<file path="src/rtl/ysyx_22040386_core_seq.sv">
// Multi-cycle control sequencer for the NPC core: FETCH -> DECODE -> (MEM) -> WB,
// with a bus-response watchdog, halt on ebreak, and cycle/instret counters.
module ysyx_22040386_core_seq #(
  parameter int unsigned TIMEOUT = 1024
) (
  input  logic        clk,
  input  logic        rst,
  output logic        ifu_req,
  input  logic        ifu_rvalid,
  input  logic [31:0] ifu_rdata,
  output logic [31:0] inst,
  input  logic        dec_mem_read,
  input  logic        dec_mem_write,
  input  logic        dec_reg_write,
  output logic        lsu_req,
  output logic        lsu_wen,
  input  logic        lsu_done,
  output logic        rf_we,
  output logic        pc_we,
  output logic        halt,
  output logic        halt_err,
  output logic [2:0]  state,
  output logic [63:0] cycle_cnt,
  output logic [63:0] instret
);

  typedef enum logic [2:0] {
    S_IDLE   = 3'd0,
    S_FETCH  = 3'd1,
    S_DECODE = 3'd2,
    S_MEM    = 3'd3,
    S_WB     = 3'd4,
    S_HALT   = 3'd5
  } state_e;

  localparam int WCW = (TIMEOUT > 0) ? $clog2(TIMEOUT + 1) : 1;
  localparam logic [WCW-1:0] WLAST = WCW'(TIMEOUT - 1);
  localparam logic [31:0] EBREAK = 32'h0010_0073;

  state_e          state_q, state_d;
  logic [31:0]     inst_q, inst_d;
  logic [WCW-1:0]  wait_q, wait_d;
  logic            halt_q, halt_d;
  logic            err_q, err_d;
  logic [63:0]     cycle_q, cycle_d;
  logic [63:0]     instret_q, instret_d;
  logic            retire;
  logic            wd_exp;

  // Expiry fires on the TIMEOUT-th waiting cycle; a response in that cycle takes priority.
  assign wd_exp = (TIMEOUT != 0) && (wait_q == WLAST);

  always_comb begin
    state_d = state_q;
    inst_d  = inst_q;
    wait_d  = wait_q;
    halt_d  = halt_q;
    err_d   = err_q;
    retire  = 1'b0;
    ifu_req = 1'b0;
    lsu_req = 1'b0;
    lsu_wen = 1'b0;
    rf_we   = 1'b0;
    pc_we   = 1'b0;
    case (state_q)
      S_IDLE: begin
        state_d = S_FETCH;
        wait_d  = '0;
      end
      S_FETCH: begin
        ifu_req = 1'b1;
        if (ifu_rvalid) begin
          inst_d  = ifu_rdata;
          state_d = S_DECODE;
        end else if (wd_exp) begin
          state_d = S_HALT;
          halt_d  = 1'b1;
          err_d   = 1'b1;
        end else begin
          wait_d = wait_q + WCW'(1);
        end
      end
      S_DECODE: begin
        if (inst_q == EBREAK) begin
          state_d = S_HALT;
          halt_d  = 1'b1;
          retire  = 1'b1;
        end else if (dec_mem_read || dec_mem_write) begin
          state_d = S_MEM;
          wait_d  = '0;
        end else begin
          state_d = S_WB;
        end
      end
      S_MEM: begin
        lsu_req = 1'b1;
        lsu_wen = dec_mem_write;
        if (lsu_done) begin
          state_d = S_WB;
        end else if (wd_exp) begin
          state_d = S_HALT;
          halt_d  = 1'b1;
          err_d   = 1'b1;
        end else begin
          wait_d = wait_q + WCW'(1);
        end
      end
      S_WB: begin
        pc_we   = 1'b1;
        rf_we   = dec_reg_write;
        retire  = 1'b1;
        state_d = S_FETCH;
        wait_d  = '0;
      end
      default: ;
    endcase
    cycle_d   = (state_q != S_HALT) ? cycle_q + 64'd1 : cycle_q;
    instret_d = retire ? instret_q + 64'd1 : instret_q;
  end

  always_ff @(posedge clk) begin
    if (rst) begin
      state_q   <= S_IDLE;
      inst_q    <= '0;
      wait_q    <= '0;
      halt_q    <= 1'b0;
      err_q     <= 1'b0;
      cycle_q   <= '0;
      instret_q <= '0;
    end else begin
      state_q   <= state_d;
      inst_q    <= inst_d;
      wait_q    <= wait_d;
      halt_q    <= halt_d;
      err_q     <= err_d;
      cycle_q   <= cycle_d;
      instret_q <= instret_d;
    end
  end

  assign inst      = inst_q;
  assign halt      = halt_q;
  assign halt_err  = err_q;
  assign state     = state_q;
  assign cycle_cnt = cycle_q;
  assign instret   = instret_q;

endmodule
</file>
<file path="config.mk">
export PLATFORM = asap7
export DESIGN_NAME = ysyx_22040386_core_seq
export DESIGN_NICKNAME = d
export VERILOG_FILES = /design/src/rtl/ysyx_22040386_core_seq.sv
export SDC_FILE = /design/constraint.sdc
export NUM_CORES = 1
export LEC_CHECK = 0
export BUFFER_PORTS_ARGS = -buffer_cell BUFx2_ASAP7_75t_R
export CAP_MARGIN = 20
export CORE_MARGIN = 3
export CORE_UTILIZATION = 30
export CORNER = TC
export CTS_CLUSTER_SIZE = 25
export DETAILED_ROUTE_END_ITERATION = 10
export GPL_TIMING_DRIVEN = 0
export MAX_ROUTING_LAYER = M5
export PLACE_DENSITY_LB_ADDON = 0.08
export SYNTH_ARGS = -nofsm -noshare
export SYNTH_HDL_FRONTEND = slang
export SYNTH_SLANG_ARGS = --single-unit
export TNS_END_PERCENT = 5
</file>
<file path="constraint.sdc">
# times in ps, capacitances in fF
create_clock -name clk -period 990 [get_ports clk]
set_input_delay 198 -clock clk [delete_from_list [all_inputs] [get_ports clk]]
set_output_delay 198 -clock clk [all_outputs]
set_load 0.5 [all_outputs]
</file>
## After elaboration in Yosys (flattened, before gate mapping)

Index checks and enable logic that the tools add are counted.

| cells by class | value |
|---|---|
| add/subtract/negate cells | 3 |
| reductions and logical operators | 10 |
| multiplexer cells | 28 |
| eq/ne operators | 12 |

Operators with widths:

| cell | number |
|---|---|
| 64-bit by 1-bit adder with 64-bit output, second input constant | 2 |
| 11-bit two-way mux | 5 |
| 11-bit case mux with 4 select lines | 1 |
| 32-bit by 21-bit == test with 1-bit output, second input constant | 1 |
| 3-bit two-way mux | 5 |
| 1-bit two-way mux | 13 |
| 3-bit case mux with 4 select lines | 1 |
| 11-bit by 1-bit adder with 11-bit output, second input constant | 1 |
| 11-bit by 10-bit == test with 1-bit output, second input constant | 1 |
| 2-bit inequality test, second input constant | 5 |
| 3-bit by 2-bit == test with 1-bit output, second input constant | 2 |
| 5-bit AND reduction | 1 |
| 1-bit case mux with 2 select lines | 2 |
| 4-bit AND reduction | 1 |
| 4-bit nonzero test | 1 |
| 3-bit by 1-bit == test with 1-bit output, second input constant | 1 |
| 3-bit == test, second input constant | 1 |
| 3-bit logical NOT | 1 |
| 3-bit inequality test, second input constant | 1 |
| 1-bit case mux with 3 select lines | 1 |
| 3-bit AND reduction | 1 |
| 3-bit nonzero test | 1 |
| 2-bit AND reduction | 1 |
| 2-bit nonzero test | 1 |
| other kinds (2) | 2 |

| word-level totals | value |
|---|---|
| bits of input ports | 39 |
| logic and storage cells | 60 |
| output and inout port bits | 170 |
| register bits after elaboration | 176 |

## Logic depth before layout (Yosys ltp)

Gate-level depths: netlist of run 1.

| logic depth | value |
|---|---|
| depth after elaboration | 4 |
| gate-level depth with buffers | 9 |
| gate-level depth less buffers | 6 |

## Worst setup path after synthesis of run 1

No wires, ideal clock.

| timing path | value |
|---|---|
| path type | input -> output |
| start point | input dec_mem_write |
| end point | output lsu_wen |
| data required time | 792.0 ps |
| setup slack | 577.7 ps |
| arrival | 214.3 ps |
| buffers on the path | 0 |
| stages on the path | 1 |
| path through | AND2x2 |

| on the way | value |
|---|---|
| word-level cells in the longest chain between the ends | 1 |

Ends and longest elaborated chain:

| item | RTL line | RTL |
|---|---|---|
| start, declared | 13 | `input logic dec_mem_write,` |
| 1-bit two-way mux | 65 | `case (state_q)` |
| end, declared | 16 | `output logic lsu_wen,` |

No other way between the ends.

## Final worst setup path of run 1

| timing path | value |
|---|---|
| start point | register state_q[0] (netlist: state[0]) |
| end point | output ifu_req |

| on the way | value |
|---|---|
| word-level cells in the longest chain between the ends | 2 |

Ends and longest elaborated chain:

| item | RTL line | RTL |
|---|---|---|
| start, declared | 40 | `state_e state_q, state_d;` |
| start signal, assigned | 131 | `state_q <= state_d;` |
| 3-bit by 1-bit == test with 1-bit output | 65 |  |
| 1-bit two-way mux | 65 |  |
| end, declared | 8 | `output logic ifu_req,` |

No other way between the ends.

==> results of run 1 <==
-- logic make-up after synthesis --
group                     Yosys count
buffers and inverters             289
and+or+nand+nor                   466
DFF                               176
xor gates and xnor gates            6
AOI/OAI and AO/OA                 250
-- synth_stat cells, types with 19 or more instances --
cell	instances	share of area
NOR2x1	44	0.027
AO21x1	55	0.033
OR4x1	99	0.070
OR5x1	23	0.019
AND4x1	24	0.017
DFFHQNx1	176	0.36
AND3x1	63	0.038
OA21x2	39	0.028
OR3x1	97	0.059
BUFx2	65	0.033
OR2x2	43	0.026
INVx1	217	0.066
OAI21x1	31	0.025
OA211x2	50	0.040
OA31x2	19	0.029
NAND2x1	29	0.018
-- power breakdown --
part	internal [mW]	switching, mW	leakage (nW)	total [mW]
sequential	0.218	0.00264	38.7	0.221
clock	0.147	0.0943	11.1	0.241
combinational	0.0217	0.0247	112	0.0465
-- flip-flops by register name, indices dropped and copies added (netlist names) --
register / cells
cycle_cnt: 64
wait_q: 11
inst: 32
halt: 1
instret: 64
state: 3
halt_err: 1
-- final timing paths --
check	to	slack, ps
worst max-delay path	ifu_req	449
worst min-delay path	wait_q[10]$_SDFFE_PP0P_	55
worst max register to register	instret[57]$_SDFFE_PP0P_	591
worst min register to register	wait_q[10]$_SDFFE_PP0P_	55
-- critical path: stages, from the launching register on --
cell and delay (ps):
DFFHQNx1 64, INVx1 29, BUFx2 40, AND3x1 30, BUFx2 30, BUFx2 39, BUFx2 26
-- cell type report --
cell class	instances	area (um^2)
flip-flops and latches	176	51.32
repair buffers	207	15.09
clock buffers	27	6.926
clock inverters	5	0.4228
fillers	2469	300.9
plain buffers	72	5.730
multi-input cells	722	77.80
inverters	217	9.492
well taps	160	4.666
-- routing by layer --
metal	GRT usage	wire [um]	vias to the layer above	part of all wire
M3	0.1397	2266	626	0.46
M4	0.03504	435	153	0.089
M1	-	-	4651	-
M6	-	0	0	0
M5	0.02358	212	0	0.043
M7	-	0	-	0
M2	0.1572	1975	6679	0.40
-- placed cells by master (no fill, tap or decap), types with 10 or more instances in the layout --
cell type and instances:
BUFx2 273, AND2x2 17, OA21x2 39, OR5x1 23
AOI211x1 14, OA31x2 19, AND3x1 63, NAND2x1 29
INVx1 217, AO31x2 15, DFFHQNx1 176, AND4x1 24
AOI21x1 10, OR4x1 99, AO21x1 55, OAI21x1 31
AND5x1 11, NOR2x1 44, NOR3x1 10, OR3x1 97
OA211x2 50, OR2x2 43, BUFx16f 16
==> impl_metrics.tcl, run 1 <==
set metrics [dict create \
    die_w_um 27.93 \
    fin_area_um2 171.4 \
    yosys.area_share.simple 0.3089 \
    period_share 0.5468 \
    die_area_um2 780.3 \
    power_mw 0.5087 \
    place_area_um2 164.1 \
    cts.sinks 176 \
    fin_cells 1586 \
    synthFlopType "DFFHQNx1" \
    max-slew-margin-rel 0.7472 \
    pin_count 209 \
    startpoint "state[0]$_SDFFE_PP0P_" \
    clk_latency_ps 84 \
    overflow 0 \
    synth_compound_area_frac 0.2234 \
    drtPass1Iterations 4 \
    drive_gt1_frac 0.3576 \
    fin_tns_setup_ps 0 \
    drv_cap 0 \
    hp-start "wait_q[10]$_SDFFE_PP0P_" \
    antenna_left 0 \
    whs_path_depth 1 \
    areaGrowthSynthToFinish_pct 18.78 \
    slew_violations 0 \
    grt_pass1_wl_um 6985 \
    initial_core_util 0.3056 \
    mappedNetlistNets 1226 \
    synthAdderAreaFrac 0 \
    wl_per_cell_um 3.083 \
    hold_slack_ps 54.91 \
    ys_seq_area_frac 0.3556 \
    yosys_register_bits 176 \
    grt_max_degree 17 \
    fmax_ghz 1.847 \
    arrival_ps 343 \
    cts_root_buf "BUFx8" \
    synth_xor_area_frac 0.006667 \
    rsz0062_at_grt "no" \
    vias 12110 \
    synthCells 1187 \
    cp_data_required_time_ps 792 \
    run_status "finished, final reports clean" \
    peakVddDrop_v 0.001422 \
    min_period_ps 541.3 \
    cp_max_fo 10 \
    io_buffers 207 \
    drt-total-wl_um 4889 \
    startpoint_type "flip-flop" \
    hp-class "flip-flop to flip-flop" \
    syn-cell-area_um2 144.3 \
    fin_nets 1452 \
    p_per_area_nw_per_um2 2967 \
    fp.dieH_um 27.93 \
    grtUsageTotal 0.09467 \
    ys_types 36 \
    numCtsBuffers 17 \
    place_ws_ps 534.8 \
    fin_ws_ps 448.7 \
    drtIter0Drc 211 \
    cts_tree "done" \
    ys_warn_count 1 \
    worstReg2RegStart "instret[2]$_SDFFE_PP0P_" \
    fp.coreArea_um2 472.4 \
    via_per_inst 7.635 \
    antenna_cells 0 \
    hold_buffers 0 \
    leakage_nw 162.1 \
    gp_congestion 0.6261 \
    cts_setup_buffers 0 \
    crit_type "flip-flop to primary output" \
    drc 0 \
    cts.clk_slew.worst_paths_ps 13 \
    postSynth.asyncResetShare 0 \
    finClkSkew_ps 8.091 \
    endpoint_kind "primary output" \
    final_util 0.3629 \
    row_count 80 \
    hold_viol 0 \
    synth_comb_area_leader "simple AND/OR/NAND/NOR gates" \
    postCtsResizedCells 0 \
    clockBufferDepth 2 \
    tightest_slew_ps 80.90 \
    place_inst 1554 \
    grt_pass1_vias 10890 \
    dp_hpwl_um 3820 \
    htreeDepth 4 \
    syn_avg_cell_area_um2 0.1216 \
    finalSetupViolCount 0 \
    reg2reg_depth 9 \
]
Power figures use the tool's default switching activity.
==> run 2, diff against run 1 <==
==> constraint.sdc (replaced) <==
# times in ps, capacitances in fF
create_clock -name clk -period 440 [get_ports clk]
set_input_delay 88 -clock clk [delete_from_list [all_inputs] [get_ports clk]]
set_output_delay 88 -clock clk [all_outputs]
set_load 0.5 [all_outputs]
==> impl_metrics.tcl, run 2 (synthesis results as in run 1) <==
set metrics [dict create \
    grt_pass1_wl_um 6985 \
    clockBufferDepth 2 \
    cts_tree "done" \
    cts_setup_buffers 0 \
    vias 12100 \
    crit_path_frequent_cell "BUFx2" \
    via_per_inst 7.633 \
    period_share 0.9205 \
    cp_num_buf_inv 4 \
    cts_root_buf "BUFx8" \
    crit_path_top_delay_cell "DFFHQNx1" \
    grt_use_m3 0.1397 \
    cp_data_required_time_ps 352 \
    peakVddDrop_v 0.003177 \
    drive_gt1_frac 0.3572 \
    drc 0 \
    htreeDepth 4 \
    slew_violations 0 \
    wl_per_cell_um 3.080 \
    critical_path.max_stage_delay_ps 64 \
    place_area_um2 164.1 \
    leakage_nw 162.1 \
    grtUsagem4 0.03504 \
    hold_viol 0 \
    pin_count 209 \
    io_buffers 207 \
    hold_slack_ps 35.30 \
    drt-total-wl_um 4882 \
    p_per_area_nw_per_um2 6671 \
    die_w_um 27.93 \
    areaGrowthSynthToFinish_pct 18.74 \
    run_status "finished, final reports clean" \
    fin_area_um2 171.4 \
    grtUsageTotal 0.09467 \
    cts.sinks 176 \
    finalSetupViolCount 0 \
    dp_hpwl_um 3820 \
    finClkSkew_ps 8.003 \
    crit_chain "INVx1, BUFx3, AND3x1, BUFx2, BUFx2" \
    die_area_um2 780.3 \
    crit_type "flip-flop to primary output" \
    grt_use_m2 0.1572 \
    min_period_ps 405.0 \
    layout_common_cells "271 x BUFx2, 217 x INVx1, 176 x DFFHQNx1" \
    drtPass1Iterations 4 \
    fp.coreArea_um2 472.4 \
    fp.dieH_um 27.93 \
    antenna_left 0 \
    endpoint_kind "primary output" \
    grt_max_degree 17 \
    rsz0062_at_grt "no" \
    grt_pass1_vias 10890 \
    max-slew-margin-rel 0.7428 \
    cts.clk_slew.worst_paths_ps 14 \
    numCtsBuffers 17 \
    arrival_ps 317 \
    cp_max_fo 17 \
    initial_core_util 0.3056 \
    row_count 80 \
    tightest_slew_ps 82.29 \
    fin_tns_setup_ps 0 \
    busiest_layer "M2" \
    startpoint_type "flip-flop" \
    place_ws_ps 44.72 \
    critPathTopFamily "buffers and inverters" \
    hold_buffers 0 \
    drv_cap 0 \
    fmax_ghz 2.469 \
    clk_latency_ps 85 \
    fin_nets 1451 \
    gp_congestion 0.6261 \
    fin_ws_ps 34.99 \
    antenna_cells 0 \
    drtIter0Drc 207 \
    overflow 0 \
    hp-class "input pin to flip-flop" \
    power_mw 1.143 \
    final_common_cell "BUFx2" \
]
[run 2: final timing paths]
kind | slack [ps] | endpoint | depth (start not counted) | start
setup / recovery | 35 | ifu_req | 5 | state[0]$_SDFFE_PP0P_
hold / removal | 35 | inst[12]$_SDFFE_PP0P_ | 2 | ifu_rdata[12]
setup reg to reg | 40 | instret[57]$_SDFFE_PP0P_ | 9 | instret[2]$_SDFFE_PP0P_
hold reg to reg | 55 | wait_q[10]$_SDFFE_PP0P_ | 1 | wait_q[10]$_SDFFE_PP0P_
[run 2: layout make-up]
class / count / area [um^2]
Buffer: 71 / 5.672
Inverter: 217 / 9.492
Clock buffer: 27 / 6.926
Sequential cell: 176 / 51.32
Clock inverter: 5 / 0.4228
Fill cell: 2474 / 301.0
Tap cell: 160 / 4.666
Multi-Input combinational cell: 722 / 77.80
Timing Repair Buffer: 207 / 15.09
[run 2: where the power goes]
group	internal, mW	leakage [nW]	switching [mW]
clock network	0.331	11.1	0.211
logic	0.0486	112	0.0556
registers	0.491	38.7	0.00595
[run 2: per-layer routing]
layer  up-vias  wire, um
M1        4649         -
M2        6664      1974
M3         631      2261
M4         154       433
M5           0       212
M6           0         0
M7           -         0
[run 2: repair_timing]
| action | CTS | global route |
|---|---|---|
| resized for setup | 0 | 1 |
| endpoints found under the setup margin | 0 | 1 |
| hold endpoints to repair | 0 | 0 |
[run 2: through the flow]
| step | cells | util |
|---|---|---|
| after floorplan | 1187 | - |
| after global placement | 1554 | 0.3474 |
| after detailed placement | 1554 | 0.3474 |
| after CTS | 1586 | 0.3629 |
| after global routing | 1585 | 0.3628 |
| final | 1585 | 0.3628 |
==> run 3, diff against run 2 <==
--- a/config.mk
+++ b/config.mk
@@ -5,6 +5,7 @@
 export SDC_FILE = /design/constraint.sdc
 export NUM_CORES = 1
 export LEC_CHECK = 0
+export ABC_CLOCK_PERIOD_IN_PS = 440
 export BUFFER_PORTS_ARGS = -buffer_cell BUFx2_ASAP7_75t_R
 export CAP_MARGIN = 20
 export CORE_MARGIN = 3
@@ -15,6 +16,7 @@
 export GPL_TIMING_DRIVEN = 0
 export MAX_ROUTING_LAYER = M5
 export PLACE_DENSITY_LB_ADDON = 0.08
+export REMOVE_ABC_BUFFERS = 1
 export SYNTH_ARGS = -nofsm -noshare
 export SYNTH_HDL_FRONTEND = slang
 export SYNTH_SLANG_ARGS = --single-unit
==> impl_metrics.tcl, run 3 (synthesis results as in run 1) <==
set metrics [dict create \
    run_status "finished, final reports clean" \
    rsz0062_at_grt "no" \
    clockBufferDepth 2 \
    startpoint_type "flip-flop" \
    cts_root_buf "BUFx8" \
    endpoint_kind "flip-flop" \
    drc 0 \
    antenna_left 0 \
    wl_m3_um 1921 \
    crit_type "flip-flop to flip-flop" \
    peakVddDrop_v 0.004168 \
    fin_cells 1521 \
    overflow 0 \
    finClkSkew_ps 8.426 \
    r2r-end "cycle_cnt[41]$_SDFFE_PP0P_" \
    drv_cap 0 \
    max-slew-margin-rel 0.2531 \
    cts_setup_buffers 0 \
    intPower_mw 0.9195 \
    drtIter0Drc 201 \
    power_frac_comb 0.084 \
    period_share 0.9606 \
    final_common_cell "INVx1" \
    fin_nets 1387 \
    drt-total-wl_um 4509 \
    htreeDepth 4 \
    hp-class "input pin to flip-flop" \
    via_per_inst 7.587 \
    arrival_ps 496 \
    nFillCells 2374 \
    p_switching_mw 0.2673 \
    numCtsBuffers 17 \
    grtUsageTotal 0.08632 \
    drive_gt1_frac 0.3299 \
    cts_tree "done" \
    power_mw 1.187 \
    drtPass1Iterations 4 \
    slew_violations 0 \
    fp.coreArea_um2 472.4 \
    pin_count 209 \
    grt_pass1_vias 10330 \
    cts.clk_slew.worst_paths_ps 15 \
    die_area_um2 780.3 \
    io_buffers 208 \
    hold_viol 0 \
    p_per_area_nw_per_um2 7031 \
    p_clk_frac 0.496 \
    finalSetupViolCount 0 \
    hold_slack_ps 35.23 \
    cp_data_required_time_ps 513 \
    areaGrowthSynthToFinish_pct 16.96 \
    worstReg2RegStart "state[2]$_SDFFE_PP0P_" \
    clk_latency_ps 85 \
    gp_congestion 0.6034 \
    rrSetupSlack_ps 17 \
    dp_hpwl_um 3359 \
    tightest_slew_ps 239.0 \
    hold-path-endpoint "inst[24]$_SDFFE_PP0P_" \
    hp-start "ifu_rdata[24]" \
    grt_use_m3 0.1171 \
    wl_per_cell_um 2.964 \
    fmax_ghz 2.366 \
    cp_max_fo 17 \
    initial_core_util 0.3056 \
    reg2reg_depth 6 \
    die_w_um 27.93 \
    wl_m4_um 465 \
    grt_max_degree 59 \
    busiest_layer "M2" \
    grtUsagem4 0.03950 \
    row_count 80 \
    vias 11540 \
    antenna_cells 0 \
    final_util 0.3574 \
    power_switching_share 0.2252 \
    leakage_nw 158.1 \
    min_period_ps 422.7 \
    grt_pass1_wl_um 6424 \
    wirelength_m2_um 1956 \
    grt_use_m2 0.1504 \
    whs_path_depth 2 \
    seqPwrFrac 0.420 \
    cts.sinks 176 \
    layout_common_cells "216 x INVx1, 211 x BUFx2, 176 x DFFHQNx1" \
    fp.dieH_um 27.93 \
    place_inst 1488 \
    fin_tns_setup_ps 0 \
]
[run 3: cell types whose count changed in the layout (fill, tap and decap cells not counted), moves of 2 or more]
cell     delta
BUFx16f     +3
BUFx24      +4
BUFx4f      -5
BUFx10      +2
BUFx3       -3
BUFx6f      -3
BUFx2      -60
[run 3: how the worst max path moves through the flow]
| stage | slack (ps) | endpoint | start | cells after the start |
|---|---|---|---|---|
| finish | 17 | cycle_cnt[41]$_SDFFE_PP0P_ | state[2]$_SDFFE_PP0P_ | 6 |
| global route | 4 | instret[48]$_SDFFE_PP0P_ | instret[2]$_SDFFE_PP0P_ | 6 |
| CTS | 14 | instret[40]$_SDFFE_PP0P_ | state[2]$_SDFFE_PP0P_ | 5 |
| detailed placement | -39 | wait_q[2]$_SDFFE_PP0P_ | state[0]$_SDFFE_PP0P_ | 6 |
| global placement | -606 | instret[61]$_SDFFE_PP0P_ | rst | 4 |
| floorplan | -93 | instret[11]$_SDFFE_PP0P_ | rst | 3 |
[run 3: power groups by stage]
stage	sequential (mW)	clock [mW]	combinational (mW)
after detailed placement	0.512	0	0.101
after global routing	0.498	0.614	0.106
after CTS	0.498	0.599	0.101
after floorplan	0.511	0	0.0628
after global placement	0.512	0	0.0984
final	0.498	0.589	0.0997
[run 3: worst max-delay path, cell delays in order (launching register included)]
cell      delay (ps)
DFFHQNx1          93
INVx1             44
AO31x2            38
OR3x2             68
OR3x1             69
OR4x1             50
OA211x2           38
[run 3: through the flow]
step | area (um^2) | setup WS [ps]
after detailed placement | 160.3 | -39.30
after floorplan | 138.6 | -92.68
after global routing | 168.8 | 3.599
final | 168.8 | 17.32
after CTS | 168.6 | 14.03
after global placement | 158.4 | -605.9
[run 3: what timing repair did]
item | in CTS | in global routing
gates cloned | 0 | 1
pin swaps | 0 | 0
gates resized for setup | 3 | 0
endpoints found under the setup margin | 13 | 17
hold buffers | 0 | 0
[run 3: per-layer routing]
layer | up-vias | part of all wire
M2 | 6352 | 0.43
M5 | 0 | 0.037
M4 | 119 | 0.10
M1 | 4524 | -
M3 | 545 | 0.43
M7 | - | 0
M6 | 0 | 0
[run 3: layout make-up]
class	count	area [um^2]	share of cell area
flip-flops and latches	176	51.32	0.3040
inverters	217	9.535	0.05648
clock buffers	29	7.888	0.04672
clock inverters	3	0.2479	0.001468
repair buffers	213	17.00	0.1007
well taps	160	4.666	0.02764
multi-input cells	723	78.16	0.4630
